--- config.mk ---
export PLATFORM = asap7
export DESIGN_NAME = lcd_cmd_seq
export DESIGN_NICKNAME = d
export VERILOG_FILES = /design/src/rtl/lcd_cmd_seq.sv
export SDC_FILE = /design/constraint.sdc
export NUM_CORES = 1
export LEC_CHECK = 0
export BUFFER_PORTS_ARGS = -buffer_cell BUFx2_ASAP7_75t_R
export CAP_MARGIN = 30
export CORE_ASPECT_RATIO = 1.5
export CORE_UTILIZATION = 40
export CORNER = BC
export DETAILED_ROUTE_END_ITERATION = 12
export PLACE_DENSITY = 0.53
export SLEW_MARGIN = 20
export SYNTH_ARGS = -nofsm -noshare
export SYNTH_HDL_FRONTEND = slang
export SYNTH_SLANG_ARGS = --single-unit
export TNS_END_PERCENT = 20
--- constraint.sdc ---
# times in ps, capacitances in fF
create_clock -name clk -period 420 [get_ports clk]
set_input_delay 42 -clock clk [delete_from_list [all_inputs] [get_ports clk]]
set_output_delay 42 -clock clk [all_outputs]
set_load 5 [all_outputs]
--- src/rtl/lcd_cmd_seq.sv ---
// LCD command sequencer: a small register-file of {addr,ctrl,data} entries
// replayed over a valid/ready port. Optional loop mode: LCD_CMD_SEQ_LOOP_EN.
module lcd_cmd_seq #(
  parameter  int DEPTH = 32,
  parameter  int AW    = 8,
  parameter  int CW    = 8,
  parameter  int DW    = 8,
  localparam int IW    = $clog2(DEPTH),
  localparam int EW    = AW + CW + DW
) (
  input  logic          clk,
  input  logic          rst,
  input  logic          wr_en,
  input  logic [IW-1:0] wr_idx,
  input  logic [EW-1:0] wr_data,
  input  logic [IW-1:0] rd_idx,
  output logic [EW-1:0] rd_data,
  input  logic          start,
  input  logic [IW:0]   count,
`ifdef LCD_CMD_SEQ_LOOP_EN
  input  logic          loop,
`endif
  input  logic          abort,
  output logic          cmd_valid,
  input  logic          cmd_ready,
  output logic [AW-1:0] cmd_addr,
  output logic [CW-1:0] cmd_ctrl,
  output logic [DW-1:0] cmd_data,
  output logic          busy,
  output logic          done
);

  typedef enum logic [1:0] {S_IDLE, S_RUN, S_DONE} state_t;

  state_t        r_state, w_state_nx;
  logic [EW-1:0] r_mem [DEPTH];
  logic [EW-1:0] r_rd_data;
  logic [EW-1:0] r_cmd;
  logic [IW-1:0] r_ptr;
  logic [IW:0]   r_rem;
  logic [IW:0]   r_len;
  logic          r_loop;

  logic          w_acc, w_load, w_adv, w_reload, w_loop_in;
  logic [IW-1:0] w_ptr_nx;
  logic [IW:0]   w_len;

`ifdef LCD_CMD_SEQ_LOOP_EN
  assign w_loop_in = loop;
`else
  assign w_loop_in = 1'b0;
`endif

  assign w_acc    = (r_state == S_RUN) & cmd_ready;
  assign w_ptr_nx = r_ptr + 1'b1;
  assign w_len    = (count > (IW+1)'(DEPTH)) ? (IW+1)'(DEPTH) : count;

  always_ff @(posedge clk) begin
    if (rst) r_state <= S_IDLE;
    else     r_state <= w_state_nx;
  end

  always_comb begin
    w_state_nx = r_state;
    w_load     = 1'b0;
    w_adv      = 1'b0;
    w_reload   = 1'b0;
    case (r_state)
      S_IDLE:
        if (start) begin
          if (count == '0) w_state_nx = S_DONE;
          else begin
            w_state_nx = S_RUN;
            w_load     = 1'b1;
          end
        end
      S_RUN:
        // abort wins over a handshake in the same cycle
        if (abort) w_state_nx = S_IDLE;
        else if (w_acc) begin
          if (r_rem > (IW+1)'(1)) w_adv = 1'b1;
          else if (r_loop)        w_reload = 1'b1;
          else                    w_state_nx = S_DONE;
        end
      S_DONE:  w_state_nx = S_IDLE;
      default: w_state_nx = S_IDLE;
    endcase
  end

  // The presented command is a copy, so rewriting its source entry mid-stall is harmless.
  always_ff @(posedge clk) begin
    if (rst) begin
      r_ptr     <= '0;
      r_rem     <= '0;
      r_len     <= '0;
      r_loop    <= 1'b0;
      r_cmd     <= '0;
      r_rd_data <= '0;
      for (int i = 0; i < DEPTH; i++) r_mem[i] <= '0;
    end else begin
      r_rd_data <= r_mem[rd_idx];
      if (wr_en) r_mem[wr_idx] <= wr_data;
      if (w_load) begin
        r_ptr  <= '0;
        r_rem  <= w_len;
        r_len  <= w_len;
        r_loop <= w_loop_in;
        r_cmd  <= r_mem[0];
      end else if (w_adv) begin
        r_ptr <= w_ptr_nx;
        r_rem <= r_rem - 1'b1;
        r_cmd <= r_mem[w_ptr_nx];
      end else if (w_reload) begin
        r_ptr <= '0;
        r_rem <= r_len;
        r_cmd <= r_mem[0];
      end
    end
  end

  assign rd_data   = r_rd_data;
  assign cmd_valid = (r_state == S_RUN);
  assign cmd_addr  = r_cmd[EW-1 -: AW];
  assign cmd_ctrl  = r_cmd[DW+CW-1 -: CW];
  assign cmd_data  = r_cmd[DW-1:0];
  assign busy      = (r_state != S_IDLE);
  assign done      = (r_state == S_DONE);

endmodule

--- asap7_excerpts/config.mk ---
# Some lines of asap7/config.mk
# A value set with ?= is a default, which the design's own settings replace.
export DONT_USE_CELLS          = *x1p*_ASAP7* *xp*_ASAP7*
export DONT_USE_CELLS          += SDF* ICG*
export IO_PLACER_H             ?= M4
export IO_PLACER_V             ?= M5
export MIN_ROUTING_LAYER       ?= M2
export MIN_CLK_ROUTING_LAYER   ?= M4
export MAX_ROUTING_LAYER       ?= M7
--- asap7_excerpts/tech.lef ---
# Some lines of asap7/lef/asap7_tech_1x_201209.lef
LAYER M2
  TYPE ROUTING ;
  DIRECTION HORIZONTAL ;
  WIDTH 0.018 ;
  PITCH 0.045 0.036 ;
END M2
LAYER M3
  TYPE ROUTING ;
  DIRECTION VERTICAL ;
  PITCH 0.036 ;
  WIDTH 0.018 ;
END M3
LAYER M4
  TYPE ROUTING ;
  DIRECTION HORIZONTAL ;
  PITCH 0.048 ;
  WIDTH 0.024 ;
END M4
LAYER M5
  TYPE ROUTING ;
  DIRECTION VERTICAL ;
  PITCH 0.048 ;
  WIDTH 0.024 ;
END M5
LAYER M6
  TYPE ROUTING ;
  DIRECTION HORIZONTAL ;
  PITCH 0.064 ;
  WIDTH 0.032 ;
END M6
LAYER M7
  TYPE ROUTING ;
  DIRECTION VERTICAL ;
  PITCH 0.064 ;
  WIDTH 0.032 ;
  TYPE ROUTING ;
  DIRECTION VERTICAL ;
END M7
# Some lines of asap7/lef/asap7sc7p5t_28_R_1x_220121a.lef
SITE asap7sc7p5t
  CLASS CORE ;
  SIZE 0.054 BY 0.270 ;
END asap7sc7p5t
--- asap7_excerpts/setRC.tcl ---
# Some lines of asap7/setRC.tcl
# Resistance in kohm and capacitance in fF, per um of wire. Final timing uses extracted values instead.
set_layer_rc -layer M2 -resistance 4.62311E-02 -capacitance 1.84542E-01
set_layer_rc -layer M3 -resistance 3.63251E-02 -capacitance 1.53955E-01
set_layer_rc -layer M4 -resistance 2.03083E-02 -capacitance 1.89434E-01
set_layer_rc -layer M5 -resistance 1.93005E-02 -capacitance 1.71593E-01
set_layer_rc -layer M6 -resistance 1.18619E-02 -capacitance 1.76146E-01
set_layer_rc -layer M7 -resistance 1.25311E-02 -capacitance 1.47030E-01
set_wire_rc -signal -resistance 3.23151E-02 -capacitance 1.73323E-01
set_wire_rc -clock -resistance 5.13971E-02 -capacitance 1.44549E-01
--- asap7_excerpts/cells.lib ---
/* Excerpt of the cell library that the flow read, with its values unchanged. Cells: for some kinds
   of gate, the type with the most total area after synthesis of the first run. Some cells of the
   worst setup path after layout of the first run are included. Some of that path's arcs have their
   delay table, with only the index points near the path's slews and loads. Of an arc's conditions,
   only those that set its delay on the path are kept. All files have the units and conditions of
   the first. Other cells, attributes and tables are omitted. */
/* asap7/lib/NLDM/asap7sc7p5t_AO_RVT_FF_nldm_211120.lib.gz */
library (asap7sc7p5t_AO_RVT_FF_nldm_211120) {
  delay_model : table_lookup;
  capacitive_load_unit (1,ff);
  leakage_power_unit : "1pW";
  time_unit : "1ps";
  voltage_unit : "1V";
  nom_temperature : 0;
  nom_voltage : 0.77;
  operating_conditions (PVT_0P77V_0C) {
    process : 1;
    temperature : 0;
    voltage : 0.77;
  }
  lu_table_template (delay_template_7x7_x1) {
    variable_1 : input_net_transition;
    variable_2 : total_output_net_capacitance;
  }
  cell (AO32x1_ASAP7_75t_R) {
    area : 0.11664;
    pin (Y) {
      direction : output;
      function : "(A1 * A2 * A3) + (B1 * B2)";
      timing () {
        related_pin : "A3";
        timing_sense : positive_unate;
        timing_type : combinational;
        when : "(A1 * A2 * !B1 * !B2)";
        cell_rise (delay_template_7x7_x1) {
          index_1 ("10, 20");
          index_2 ("0.72, 1.44");
          values ( \
            "17.8374, 20.3667", \
            "19.0738, 21.6001" \
          );
        }
      }
    }
    pin (A1) {
      direction : input;
      capacitance : 0.555933;
      rise_capacitance : 0.551033;
      fall_capacitance : 0.555933;
    }
    pin (A2) {
      direction : input;
      capacitance : 0.469737;
      rise_capacitance : 0.469737;
      fall_capacitance : 0.466388;
    }
    pin (A3) {
      direction : input;
      capacitance : 0.517448;
      rise_capacitance : 0.517448;
      fall_capacitance : 0.513832;
    }
    pin (B1) {
      direction : input;
      capacitance : 0.485909;
      rise_capacitance : 0.485159;
      fall_capacitance : 0.485909;
    }
    pin (B2) {
      direction : input;
      capacitance : 0.443089;
      rise_capacitance : 0.443089;
      fall_capacitance : 0.437955;
    }
  }
}
/* asap7/lib/NLDM/asap7sc7p5t_INVBUF_RVT_FF_nldm_220122.lib.gz */
library (asap7sc7p5t_INVBUF_RVT_FF_nldm_211120) {
  cell (BUFx2_ASAP7_75t_R) {
    area : 0.0729;
    leakage_power () {
      value : 86.9786;
    }
    pin (Y) {
      direction : output;
      function : "A";
    }
    pin (A) {
      direction : input;
      capacitance : 0.577042;
      rise_capacitance : 0.577042;
      fall_capacitance : 0.576706;
    }
  }
}
/* asap7/lib/NLDM/asap7sc7p5t_OA_RVT_FF_nldm_211120.lib.gz */
library (asap7sc7p5t_OA_RVT_FF_nldm_211120) {
  lu_table_template (delay_template_7x7_x1) {
    variable_1 : input_net_transition;
    variable_2 : total_output_net_capacitance;
  }
  cell (OA211x2_ASAP7_75t_R) {
    area : 0.11664;
    pin (Y) {
      direction : output;
      function : "(A1 * B * C) + (A2 * B * C)";
      timing () {
        related_pin : "A1";
        timing_sense : positive_unate;
        timing_type : combinational;
        cell_rise (delay_template_7x7_x1) {
          index_1 ("160, 320");
          index_2 ("1.44, 2.88, 5.76, 11.52");
          values ( \
            "41.4382, 44.5349, 49.4355, 57.8493", \
            "50.4811, 53.9209, 59.2136, 67.7377" \
          );
        }
      }
    }
    pin (A1) {
      direction : input;
      capacitance : 0.541166;
      rise_capacitance : 0.536639;
      fall_capacitance : 0.541166;
    }
    pin (A2) {
      direction : input;
      capacitance : 0.570419;
      rise_capacitance : 0.570067;
      fall_capacitance : 0.570419;
    }
    pin (B) {
      direction : input;
      capacitance : 0.437017;
      rise_capacitance : 0.437017;
      fall_capacitance : 0.430291;
    }
    pin (C) {
      direction : input;
      capacitance : 0.447261;
      rise_capacitance : 0.447261;
      fall_capacitance : 0.439142;
    }
  }
  cell (OA21x2_ASAP7_75t_R) {
    area : 0.10206;
    leakage_power () {
      value : 118.393;
    }
    pin (Y) {
      direction : output;
      function : "(A1 * B) + (A2 * B)";
    }
    pin (A1) {
      direction : input;
      capacitance : 0.618357;
      rise_capacitance : 0.61012;
      fall_capacitance : 0.618357;
    }
    pin (A2) {
      direction : input;
      capacitance : 0.64849;
      rise_capacitance : 0.64849;
      fall_capacitance : 0.648421;
    }
    pin (B) {
      direction : input;
      capacitance : 0.636321;
      rise_capacitance : 0.636321;
      fall_capacitance : 0.629252;
    }
  }
}
/* asap7/lib/NLDM/asap7sc7p5t_SIMPLE_RVT_FF_nldm_211120.lib.gz */
library (asap7sc7p5t_SIMPLE_RVT_FF_nldm_250407) {
  lu_table_template (delay_template_7x7) {
    variable_1 : input_net_transition;
    variable_2 : total_output_net_capacitance;
  }
  cell (NAND2x1_ASAP7_75t_R) {
    area : 0.08748;
    pin (Y) {
      direction : output;
      function : "(!A) + (!B)";
      timing () {
        related_pin : "B";
        timing_sense : negative_unate;
        timing_type : combinational;
        cell_rise (delay_template_7x7) {
          index_1 ("40, 80, 160");
          index_2 ("23.04, 46.08");
          values ( \
            "77.6117, 138.115", \
            "91.7357, 152.261", \
            "119.461, 180.477" \
          );
        }
      }
    }
    pin (A) {
      direction : input;
      capacitance : 1.07898;
      rise_capacitance : 1.07898;
      fall_capacitance : 1.04531;
    }
    pin (B) {
      direction : input;
      capacitance : 1.08055;
      rise_capacitance : 1.07894;
      fall_capacitance : 1.08055;
    }
  }
  cell (OR3x1_ASAP7_75t_R) {
    area : 0.08748;
    pin (Y) {
      direction : output;
      function : "(A) + (B) + (C)";
      timing () {
        related_pin : "B";
        timing_sense : positive_unate;
        timing_type : combinational;
        cell_fall (delay_template_7x7) {
          index_1 ("40, 80");
          index_2 ("1.44, 2.88");
          values ( \
            "28.6273, 33.0291", \
            "34.216, 38.7115" \
          );
        }
      }
    }
    pin (A) {
      direction : input;
      capacitance : 0.653695;
      rise_capacitance : 0.653695;
      fall_capacitance : 0.652467;
    }
    pin (B) {
      direction : input;
      capacitance : 0.613187;
      rise_capacitance : 0.60146;
      fall_capacitance : 0.613187;
    }
    pin (C) {
      direction : input;
      capacitance : 0.646268;
      rise_capacitance : 0.633163;
      fall_capacitance : 0.646268;
    }
  }
}
/* asap7/lib/NLDM/asap7sc7p5t_SEQ_RVT_FF_nldm_220123.lib */
library (asap7sc7p5t_SEQ_RVT_FF_nldm_220123) {
  lu_table_template (delay_template_7x7) {
    variable_1 : input_net_transition;
    variable_2 : total_output_net_capacitance;
  }
  cell (DFFHQNx1_ASAP7_75t_R) {
    area : 0.2916;
    leakage_power () {
      value : 150.698;
    }
    pin (QN) {
      direction : output;
      function : "IQN";
    }
    pin (CLK) {
      direction : input;
      capacitance : 0.52201;
      rise_capacitance : 0.517449;
      fall_capacitance : 0.52201;
    }
    pin (D) {
      direction : input;
      capacitance : 0.62135;
      rise_capacitance : 0.62135;
      fall_capacitance : 0.619256;
    }
    ff (IQN,IQNN) {
      clocked_on : "CLK";
      next_state : "!D";
    }
  }
  cell (DFFHQNx3_ASAP7_75t_R) {
    area : 0.32076;
    pin (QN) {
      direction : output;
      function : "IQN";
      timing () {
        related_pin : "CLK";
        timing_sense : non_unate;
        timing_type : rising_edge;
        cell_fall (delay_template_7x7) {
          index_1 ("10, 20");
          index_2 ("11.52, 23.04, 46.08");
          values ( \
            "64.429, 77.0307, 97.8487", \
            "67.1793, 79.7628, 100.596" \
          );
        }
      }
    }
    pin (CLK) {
      direction : input;
      capacitance : 0.522174;
      rise_capacitance : 0.518012;
      fall_capacitance : 0.522174;
    }
    pin (D) {
      direction : input;
      capacitance : 0.621641;
      rise_capacitance : 0.621641;
      fall_capacitance : 0.619516;
    }
    ff (IQN,IQNN) {
      clocked_on : "CLK";
      next_state : "!D";
    }
  }
}
### Use of the excerpt's cells after synthesis of the first run

Cells by type:

| library cell | number | area of all instances (sq um) |
|---|---|---|
| DFFHQNx1 | 829 | 241.736 |
| OA21x2 | 772 | 78.790 |
| OA211x2 | 582 | 67.884 |
| BUFx2 | 694 | 50.593 |
| NAND2x1 | 548 | 47.939 |
| AO32x1 | 350 | 40.824 |
| OR3x1 | 335 | 29.306 |
| types not in the excerpt (26) | 1878 | 165.337 |
| total | 5988 | 722.410 |

### Slew, load and delay along the final worst setup path of the first run

Loads are pin plus wire capacitance. Wire resistance can move a delay away from a plain table lookup.

| launch | value |
|---|---|
| path kind | register to register |
| clock arrival at the launching flip-flop | 75.1 ps |

Arcs:

| library cell | arc | edge in and out | input wire delay (ps) | input transition (ps) | load (fF) | arc delay (ps) |
|---|---|---|---|---|---|---|
| DFFHQNx3 | CLK -> QN | rise -> fall | 0.0 | 13.7 | 27.89 | 78.7 |
| OR3x1 | B -> Y | fall -> fall | 2.0 | 71.3 | 2.22 | 35.3 |
| XOR2x2 | B -> Y | fall -> fall | 0.2 | 17.7 | 21.52 | 43.0 |
| NAND2x1 | B -> Y | fall -> rise | 3.0 | 65.7 | 24.48 | 85.8 |
| OA211x2 | A1 -> Y | rise -> rise | 13.1 | 166.4 | 2.90 | 44.8 |
| AO32x1 | A3 -> Y | rise -> rise | 0.7 | 17.9 | 0.76 | 18.9 |

| end of the path | value |
|---|---|
| arrival time | 400.6 ps |
| required time | 483.1 ps |
| setup slack | 82.5 ps |

==> metrics.md, run 1 <==
| Metric | Value |
|---|---|
| Drt via density | `9.54` |
| Clock Root Buffer | `BUFx16f` |
| Pins over their slew limit | `0` |
| Post-synth top flop | `DFFHQNx1` |
| Power Dens Cells | `9060 nW/um2` |
| Setup_tns | `0 ps` |
| Pleak | `531 nW` |
| Clock insertion delay at the later pin of the skew report | `80 ps` |
| H-tree depth | `2` |
| # IOs | `97` |
| Clock buffer depth | `3` |
| Grt M2 use | `31.8%` |
| Final net count | `5653` |
| Core area | `1800 um2` |
| Syn Nets | `6034` |
| Largest net degree at the start of global routing | `130` |
| Async set-reset flop share out of synthesis | `0%` |
| Worst Tran Pin Value | `292 ps` |
| Remaining routing DRC violations | `0` |
| Critical Path RT | `483 ps` |
| Yosys Warn Count | `1` |
| Crit Path Category | `register to register` |
| Busiest grt layer | `M3` |
| DRT Wirelength | `24600 um` |
| Clock skew | `10.5 ps` |
| Netlist cell types | `33` |
| Slowest CP cell | `NAND2x1` |
| CTS tree | `done` |
| CTS buffer count | `43` |
| Yosys reg bits | `829` |
| Chip Height | `54.0 um` |
| DR vias | `58.4k` |
| Post-Syn Area | `722 um2` |
| Arrival @ worst endpoint | `401 ps` |
| Final weighted congestion in routability-driven placement | `0.579` |
| Rows | `192` |
| Area contributors post-synth | `DFFHQNx1 (33%), OA21x2 (11%), OA211x2 (9.4%), OAI21x1 (7.8%), BUFx2 (7.0%)` |
| Minimum clock period | `338 ps` |
| Clock-pin slew on the worst setup and hold paths | `16 ps` |
| MaxCap Viol Count | `0` |
| Status | `finished, final reports clean` |
| CP Buf/Inv Count | `0` |
| Critical path peak fanout | `23` |
| CP Cell Sequence | `OR3x1 -> XOR2x2 -> NAND2x1 -> OA211x2 -> AO32x1` |
| Final antenna-violating net count | `0` |
| Gr usage total | `14.3%` |
| Mean Syn Cell Area | `0.121 um2` |
| Synth Instances | `5988` |
| Cts repair resizes | `0` |
| Fin crit share | `80.4%` |
| Peak VDD IR | `4780 uV` |
| Commonest non-fill, non-tap cell in the layout | `DFFHQNx1` |
| Final setup viols | `0` |
| Synth top area share | `33.5%` |
| Critical Path Start Type | `register` |
| Pre-antenna DRT Iters | `4` |
| Initial Utilization | `40.2%` |
| Max incr delay on CP | `86 ps` |
| Total congestion overflow | `0` |
| Clock Sinks | `829` |
| Die W | `36.7 um` |
| First-pass GRT wire length | `34000 um` |
| Area growth from synthesis to layout | `1.96%` |
| Hold slack | `13.6 ps` |
| Diodes inserted | `0` |
| Sequential area share after synthesis | `33.5%` |
| M4 Usage GRT | `3.17%` |
| Hold Vio Cnt, Final | `0` |
| Routed wire per std cell | `4.02 um` |
| Most frequent cells in the layout | `DFFHQNx1 (826), OA21x2 (772), OA211x2 (582)` |
| Vias in the first global route | `49.3k` |
| Synth area leader | `DFFHQNx1` |
| Relative slew slack | `8.90%` |
| DRT iter0 DRCs | `1661` |
| Crit. End Element | `register` |
| Hold crit path type | `input port to register` |
| Peak Freq | `2.96 GHz` |
| Total power | `6.67 mW` |
| M3 Usage GRT | `32.3%` |
| Share of layout cells above drive strength 1 | `35.3%` |
| Fillers | `8979` |
| Worst path top cell family by delay | `simple AND/OR/NAND/NOR gates` |
| # port buffers | `96` |
| Post-layout util | `41.0%` |
| Die Area | `1980 um2` |
| DP Wirelength | `14600 um` |
| Unrepaired setup endpoints after global routing | `no` |
==> repair_timing <==
item	in CTS	in global routing
hold endpoints to repair	18	0
setup buffers	0	0
hold buffers	21	0
==> layout make-up <==
class | instances | area [um2] | area share, %
Sequential cell | 829 | 242 | 32.8
Inverter | 517 | 22.8 | 3.09
Tap cell | 481 | 14.0 | 1.90
Multi-Input combinational cell | 3920 | 406 | 55.1
Clock inverter | 13 | 2.26 | 0.307
Timing Repair Buffer | 296 | 28.0 | 3.81
Clock buffer | 64 | 22.1 | 3.00
==> state kept, by name, summed over array words and instances (netlist names) <==
name / cells
r_cmd: 24
rd_data: 24
r_mem: 768
r_state: 2
r_ptr: 5
r_rem: 6
==> layer usage <==
| metal | up-vias | wire, um |
|---|---|---|
| M7 | - | 0 |
| M6 | 0 | 0 |
| M5 | 2 | 336 |
| M4 | 238 | 2510 |
| M3 | 3982 | 13000 |
| M2 | 33599 | 8780 |
| M1 | 20560 | - |
==> Yosys cell counts (69+ instances only) <==
master and count:
OR3x1 335, AO32x1 350, OA21x2 772, OA211x2 582, NOR2x1 69, NAND2x1 548
DFFHQNx1 829, AO21x1 276, AND3x1 149, AND2x2 204, OAI21x1 486, INVx1 517
BUFx2 694
==> through the flow <==
| step | setup WS [ps] | cell area (um2) | cells |
|---|---|---|---|
| global placement | 92.7 | 710 | 6019 |
| global route | 81.1 | 737 | 6120 |
| detailed placement | 89.7 | 710 | 6020 |
| CTS | 88.8 | 736 | 6118 |
| finish | 82.5 | 737 | 6120 |
| floorplan | 176 | 722 | 5988 |
==> power breakdown <==
group | internal [mW] | switching, mW | leakage [nW]
sequential | 3.04 | 0.0414 | 137
combinational | 0.326 | 0.510 | 370
clock | 1.59 | 1.17 | 23.7
==> worst register-to-register path, stage delays in order (launching register included) <==
cell      delay, ps
DFFHQNx3         79
OR3x1            37
XOR2x2           43
NAND2x1          89
OA211x2          58
AO32x1           20
==> cells by family (layout without fill, tap and decap cells) <==
logic type                after synthesis  after routing  synth area share (%)
AOI/OAI and AO/OA                    2584           2584                  39.7
DFF                                   829            829                  33.5
and+or+nand+nor                      1328           1328                  16.2
xor gates and xnor gates                8              8                 0.178
buffers and inverters                1239            890                  10.5
==> worst paths after layout <==
| path | from | end | slack [ps] | depth (start not counted) |
|---|---|---|---|---|
| hold reg to reg | r_mem[15][5]$_SDFFCE_PN0P_ | r_mem[15][5]$_SDFFCE_PN0P_ | 47 | 2 |
| hold / removal | count[3] | r_rem[3]$_SDFFE_PP0P_ | 14 | 5 |
| setup / recovery | r_ptr[1]$_SDFFE_PP0P_ | r_cmd[11]$_SDFFE_PP0P_ | 82 | 5 |
| setup reg to reg | r_ptr[1]$_SDFFE_PP0P_ | r_cmd[11]$_SDFFE_PP0P_ | 82 | 5 |
No activity file was read; power rests on OpenSTA's default activity.
==> inputs of run 2 (changes only) <==
- ABC_AREA: unset -> 1
- PLACE_DENSITY: 0.53 -> 0.55
- clock period: 420 -> 280 ps (I/O delays scaled with it)
==> metrics.md, run 2 <==
| Metric | Value |
|---|---|
| Unrepaired setup endpoints after global routing | `yes` |
| H-tree depth | `2 (unchanged)` |
| First-pass GRT wire length | `31400 um (-7.7%)` |
| Post-synth top flop | `DFFHQNx1` |
| M3 Usage GRT | `32.1% (-0.24 points)` |
| Final weighted congestion in routability-driven placement | `0.611 (+5.6%)` |
| Pleak | `450 nW (-15%)` |
| Clock Root Buffer | `BUFx16f` |
| Critical Path Start Type | `register` |
| CTS buffer count | `43 (unchanged)` |
| Minimum clock period | `272 ps (-65.3 ps)` |
| DRT iter0 DRCs | `1248 (-25%)` |
| Most frequent cells in the layout | `INVx1 (843), DFFHQNx1 (829), AO32x1 (769)` |
| CTS tree | `done` |
| Routed wire per std cell | `4.01 um (-0.20%)` |
| Mean Syn Cell Area | `0.125 um2 (+3.6%)` |
| Reg with most FFs | `r_mem` |
| Final net count | `5230 (-7.5%)` |
| Core area | `1630 um2 (-9.1%)` |
| Die Area | `1820 um2 (-8.5%)` |
| Synth cell count leaders | `INVx1 (847), DFFHQNx1 (829), AO32x1 (769), AO21x1 (604), BUFx2 (539)` |
| Reg2Reg Depth | `10 (+5)` |
| Share of layout cells above drive strength 1 | `14.4% (-21 points)` |
| Final setup viols | `0 (unchanged)` |
| Drt via density | `9.66 (+1.3%)` |
| # IOs | `97 (unchanged)` |
| M4 Usage GRT | `2.93% (-0.23 points)` |
| Commonest non-fill, non-tap cell in the layout | `INVx1` |
| Top-count cell post-synth | `INVx1` |
| Setup crit start | `r_ptr[0]$_SDFFE_PP0P_` |
| CP Cell Sequence | `NOR2x2 -> BUFx3 -> BUFx3 -> BUFx6f -> AOI22x1 -> AOI21x1 -> OAI21x1 -> AOI21x1 -> OAI21x1 -> AOI21x1` |
| Yosys Warn Count | `1 (unchanged)` |
| Clock buffer depth | `3 (unchanged)` |
| Status | `finished, final reports clean` |
| DRT Wirelength | `22800 um (-7.5%)` |
| Final antenna-violating net count | `0 (unchanged)` |
| Worst path top cell family by delay | `compound AO/OA/AOI/OAI gates` |
| Rows | `183 (-4.7%)` |
| Max incr delay on CP | `46 ps (-39 ps)` |
| FF-to-FF End | `r_cmd[5]$_SDFFE_PP0P_` |
| MaxCap Viol Count | `0 (unchanged)` |
| Reg2Reg Setup Slack | `8 ps (-75 ps)` |
| Critical Path End | `r_cmd[5]$_SDFFE_PP0P_` |
| Vias in the first global route | `45.7k (-7.4%)` |
| Clock skew | `9.73 ps (-0.725 ps)` |
| Gr usage total | `14.4% (+0.095 points)` |
| Clock Sinks | `829 (unchanged)` |
| DR vias | `54.8k (-6.1%)` |
| Grt M2 use | `32.3% (+0.45 points)` |
| Pins over their slew limit | `0 (unchanged)` |
| Worst Tran Pin Value | `211 ps (-80.2 ps)` |
| Slowest CP cell | `DFFHQNx1` |
| Diodes inserted | `0 (unchanged)` |
| Hold Vio Cnt, Final | `0 (unchanged)` |
| Yosys reg bits | `829 (unchanged)` |
| Peak Freq | `3.67 GHz (+24%)` |
| Hold slack | `11.3 ps (-2.30 ps)` |
| Peak VDD IR | `9100 uV (+91%)` |
| Syn Nets | `5312 (-12%)` |
| Async set-reset flop share out of synthesis | `0% (unchanged)` |
| Critical path peak fanout | `37 (+61%)` |
| Fin area | `699 um2 (-5.1%)` |
| Die W | `35.1 um (-4.3%)` |
| Synth top area share | `36.7% (+3.3 points)` |
| Remaining routing DRC violations | `0 (unchanged)` |
| # port buffers | `96 (unchanged)` |
| DP Wirelength | `15000 um (+2.9%)` |
| Netlist cell types | `33 (unchanged)` |
| Dpl cell area | `667 um2 (-6.1%)` |
| Max reg flops | `768 (unchanged)` |
| Arrival @ worst endpoint | `331 ps (-70 ps)` |
| Initial Utilization | `40.3% (+0.11 points)` |
| Total congestion overflow | `0 (unchanged)` |
| Most common cell type on the critical path | `AOI21x1` |
| Crit. path cell count | `10 (+5)` |
| Hold crit path type | `input port to register` |
| Relative slew slack | `34.0% (+25 points)` |
| Power Dens Cells | `14400 nW/um2 (+59%)` |
| R2R Path Start | `r_ptr[0]$_SDFFE_PP0P_` |
| Area growth from synthesis to layout | `6.15%` |
| Busiest grt layer | `M2` |
| Sequential area share after synthesis | `36.7% (+3.3 points)` |
| Crit. End Element | `register` |
| Pre-antenna DRT Iters | `6 (+2)` |
| Area contributors post-synth | `DFFHQNx1 (37%), AO32x1 (14%), AOI22x1 (8.3%), AO21x1 (8.0%), AOI21x1 (7.2%)` |
| Fin crit share | `97.2% (+17 points)` |
| Post-Syn Area | `658 um2 (-8.9%)` |
| Largest net degree at the start of global routing | `78 (-40%)` |
| Clock-pin slew on the worst setup and hold paths | `16 ps (about the same)` |
| Chip Height | `51.7 um (-4.4%)` |
| Clock insertion delay at the later pin of the skew report | `74 ps (-5 ps)` |
| Crit Path Category | `register to register` |
| Synth Instances | `5266 (-12%)` |
| Critical Path RT | `339 ps (-145 ps)` |
| CP Buf/Inv Count | `3 (+3)` |
| Synth area leader | `DFFHQNx1` |
## run 2: changes by cell type in the layout (fill, tap and decap cells not counted), moves of 333 or more
cell,delta
NAND2x1,-397
AOI21x1,+404
OA21x2,-770
OA211x2,-578
AOI22x1,+375
INVx1,+333
AO32x1,+419
## run 2: what timing repair did
action	CTS	global route
hold endpoints to repair	326	0
endpoints found under the setup margin	0	15
setup buffers	0	17
resized for setup	0	12
hold buffers	66	0
## run 2: metal layers
metal	part of all wire, %	vias to the layer above	wire length, um
M7	0	-	0
M2	35	31612	7930
M3	52	4113	11900
M4	11	319	2470
M1	-	18773	-
M6	0.0088	0	2
M5	2.1	8	472
## run 2: cell families (layout without fill, tap and decap cells)
group | count (synthesis) | in the layout | share of synthesized area (%)
AO/OA/AOI/OAI | 2508 | 2508 | 43.9
flip-flops | 829 | 829 | 36.7
buffers and inverters | 1467 | 1418 | 12.8
AND/OR/NAND/NOR | 453 | 453 | 6.36
XOR/XNOR | 9 | 9 | 0.221
## run 2: layout make-up
cell class                      count  area [um2]
Fill cell                        8386         934
Clock buffer                       71        23.1
Tap cell                          458        13.4
Sequential cell                   829         242
Timing Repair Buffer              489        49.4
Multi-Input combinational cell   2970         333
Inverter                          851        37.5
Clock inverter                      7       0.846
## run 2: stage by stage
step	total power, mW	setup WS (ps)	TNS (ps)	std cells	utilization (%)
4_1_cts	10.1	0.924	0	5654	42.6
5_1_grt	10.2	-1.26	-1.98	5675	42.8
6_report	10.1	7.74	0	5675	42.8
2_1_floorplan	5.75	63.5	0	5266	-
3_3_place_gp	6.05	11.4	0	5510	40.9
3_5_place_dp	6.05	9.36	0	5510	40.9
## run 2: worst min-delay path by stage
stage                     slack (ps)                         from  cells after the start                          end
after floorplan                   33                   wr_data[1]                      1    r_mem[5][1]$_SDFFCE_PN0P_
after global placement            46  r_mem[29][11]$_SDFFCE_PN0P_                      2  r_mem[29][11]$_SDFFCE_PN0P_
after detailed placement          46  r_mem[31][13]$_SDFFCE_PN0P_                      2  r_mem[31][13]$_SDFFCE_PN0P_
after CTS                          1                     count[2]                      7        r_rem[2]$_SDFFE_PP0P_
after global routing               8                  wr_data[13]                      3   r_mem[7][13]$_SDFFCE_PN0P_
final                             11                  wr_data[10]                      3  r_mem[27][10]$_SDFFCE_PN0P_
## run 2: power by group
group	switching, mW	internal [mW]	total (mW)
clock network	1.68	2.44	4.12
logic	0.923	0.484	1.41
registers	0.0209	4.53	4.55
total	2.62	7.45	10.1
## run 2: worst reg2reg max path, stage by stage (launching register included)
cell and delay [ps]:
DFFHQNx1 46, NOR2x2 20, BUFx3 18, BUFx3 13, BUFx6f 18, AOI22x1 79
AOI21x1 15, OAI21x1 14, AOI21x1 16, OAI21x1 11, AOI21x1 9
==> inputs of run 3 (changes only) <==
- CORE_UTILIZATION: 40 -> 25
- PLACE_DENSITY: 0.55 -> 0.38
- REMOVE_ABC_BUFFERS: unset -> 1
==> metrics.md, run 3 (synthesis gave the netlist of run 2 again) <==
| Metric | Value |
|---|---|
| Final net count | `5315 (+1.6%)` |
| Dpl cell area | `675 um2 (+1.1%)` |
| Diodes inserted | `0 (unchanged)` |
| Reg2Reg Depth | `10 (unchanged)` |
| Max reg flops | `768 (unchanged)` |
| First-pass GRT wire length | `36400 um (+16%)` |
| Setup_tns | `0 ps (unchanged)` |
| Share of layout cells above drive strength 1 | `15.8% (+1.4 points)` |
| Final weighted congestion in routability-driven placement | `0.578 (-5.3%)` |
| Clock-pin slew on the worst setup and hold paths | `15 ps (about the same)` |
| MaxCap Viol Count | `0 (unchanged)` |
| CTS buffer count | `45 (+4.7%)` |
| Most frequent cells in the layout | `INVx1 (842), DFFHQNx1 (829), AO32x1 (769)` |
| Gr usage total | `11.0% (-3.4 points)` |
| Final antenna-violating net count | `0 (unchanged)` |
| Die W | `43.9 um (+25%)` |
| CTS tree | `done` |
| Final worst slack | `3.31 ps (-4.43 ps)` |
| Remaining routing DRC violations | `0 (unchanged)` |
| Clock Sinks | `829 (unchanged)` |
| Initial Utilization | `25.1% (-15 points)` |
| Peak VDD IR | `7650 uV (-16%)` |
| Die Area | `2850 um2 (+57%)` |
| Peak Freq | `3.61 GHz (-1.6%)` |
| Final Non-Filler Cells | `5885 (+3.7%)` |
| Clock Root Buffer | `BUFx16f` |
| R2R Path Start | `r_ptr[0]$_SDFFE_PP0P_` |
| Placed insts | `5682 (+3.1%)` |
| Hold Crit Start | `wr_data[11]` |
| DRT Wirelength | `27200 um (+20%)` |
| Status | `finished, final reports clean` |
| Max incr delay on CP | `41 ps (-5 ps)` |
| Core area | `2620 um2 (+61%)` |
| Place WS | `15.9 ps (+6.55 ps)` |
| Fin crit share | `98.8% (+1.6 points)` |
| Clock buffer depth | `3 (unchanged)` |
| Commonest non-fill, non-tap cell in the layout | `INVx1` |
| Slowest CP cell | `DFFHQNx1` |
| Critical Path Start Type | `register` |
| Critical path peak fanout | `22 (-41%)` |
| DRT iter0 DRCs | `1037 (-17%)` |
| Minimum clock period | `277 ps (+4.43 ps)` |
| Final setup viols | `0 (unchanged)` |
| Unrepaired setup endpoints after global routing | `no` |
| Drt via density | `9.55 (-1.2%)` |
| Reg2Reg Setup Slack | `3 ps (-4 ps)` |
| Hold EP | `r_mem[2][11]$_SDFFCE_PN0P_` |
| Chip Height | `64.8 um (+25%)` |
| Pre-antenna DRT Iters | `4 (-2)` |
| Vias in the first global route | `46.6k (+2.1%)` |
| CP Cell Sequence | `BUFx3 -> NOR2x2 -> XOR2x2 -> INVx5 -> BUFx6f -> AOI21x1 -> OAI21x1 -> AOI21x1 -> OAI21x1 -> AOI21x1` |
| Hold crit path type | `input port to register` |
| Pins over their slew limit | `0 (unchanged)` |
| DR vias | `56.2k (+2.5%)` |
| Relative slew slack | `24.4% (-9.6 points)` |
| Worst Tran Pin Value | `242 ps (+30.6 ps)` |
| Rows | `232 (+27%)` |
| FF-to-FF End | `r_cmd[12]$_SDFFE_PP0P_` |
| Routed wire per std cell | `4.62 um (+15%)` |
| Arrival @ worst endpoint | `335 ps (+5 ps)` |
| Pleak | `455 nW (+0.92%)` |
| Clock skew | `8.47 ps (-1.26 ps)` |
| Total congestion overflow | `0 (unchanged)` |
| H-tree depth | `2 (unchanged)` |
| Hold path cells | `4 (+1)` |
| # IOs | `97 (unchanged)` |
| Power Dens Cells | `14800 nW/um2 (+2.7%)` |
| # port buffers | `96 (unchanged)` |
| Reg with most FFs | `r_mem` |
| Largest net degree at the start of global routing | `65 (-17%)` |
| Critical Path RT | `339 ps (about the same)` |
| Area growth from synthesis to layout | `7.79%` |
| Crit Path Category | `register to register` |
| Fin area | `710 um2 (+1.5%)` |
| DP Wirelength | `17700 um (+18%)` |
| Hold Vio Cnt, Final | `0 (unchanged)` |
| Most common cell type on the critical path | `AOI21x1` |
| Clock insertion delay at the later pin of the skew report | `78 ps (+4 ps)` |
| Crit. End Element | `register` |
-- run 3: changes by cell type in the layout (fill, tap and decap cells not counted), sizes merged --
cell and change:
BUF +83, CKINVDC -1, INV +5
-- run 3: how the worst max path moves through the flow --
stage	startpoint	slack [ps]	end	cells after the start
finish	r_ptr[0]$_SDFFE_PP0P_	3	r_cmd[12]$_SDFFE_PP0P_	10
global route	r_ptr[0]$_SDFFE_PP0P_	1	r_cmd[20]$_SDFFE_PP0P_	10
CTS	r_ptr[0]$_SDFFE_PP0P_	14	r_cmd[6]$_SDFFE_PP0P_	13
detailed placement	r_ptr[0]$_SDFFE_PP0P_	16	r_cmd[6]$_SDFFE_PP0P_	13
global placement	r_ptr[0]$_SDFFE_PP0P_	14	r_cmd[6]$_SDFFE_PP0P_	13
floorplan	r_ptr[0]$_SDFFE_PP0P_	-1075	r_cmd[23]$_SDFFE_PP0P_	8
-- run 3: routing by layer --
metal  global-route usage (%)  wire length, um
M7                          0                0
M6                          0                0
M5                       1.31              425
M4                       1.65             1820
M3                       25.3            14600
M2                       24.4            10400
-- run 3: layout make-up --
class                      count  area, um2
clock inverter                11       1.09
clock buffer                  71       25.0
inverter                     851       37.5
fill                       11890       1910
tap                          581       16.9
sequential                   829        242
timing repair buffer         572       54.4
multi-input combinational   2970        333
-- run 3: where the power goes --
group	internal [mW]	switching [mW]	total [mW]
registers	4.53	0.0218	4.55
clock network	2.69	1.79	4.48
logic	0.499	0.985	1.48
total	7.71	2.80	10.5
-- run 3: metrics by stage --
step                total power [mW]  hold slack, ps  util [%]
floorplan                       5.57            22.7         -
global placement                6.14            44.2      25.7
detailed placement              6.13            44.6      25.7
CTS                             10.6           0.157      27.1
global route                    10.7            5.38      27.1
finish                          10.5            13.7      27.1
-- run 3: repair_timing --
action                                  4_1_cts  5_1_grt
setup buffers                                 0        1
gates resized for setup                       0        0
hold endpoints to repair                    778        0
endpoints found under the setup margin        0        2
hold buffers                                120        0
-- run 3: worst max-delay path: cells and delay by family (launching register included) --
family | cells | cell delay (ps)
DFF | 1 | 41
buffers and inverters | 3 | 75
and+or+nand+nor | 1 | 11
AOI/OAI and AO/OA | 5 | 69
xor gates and xnor gates | 1 | 38
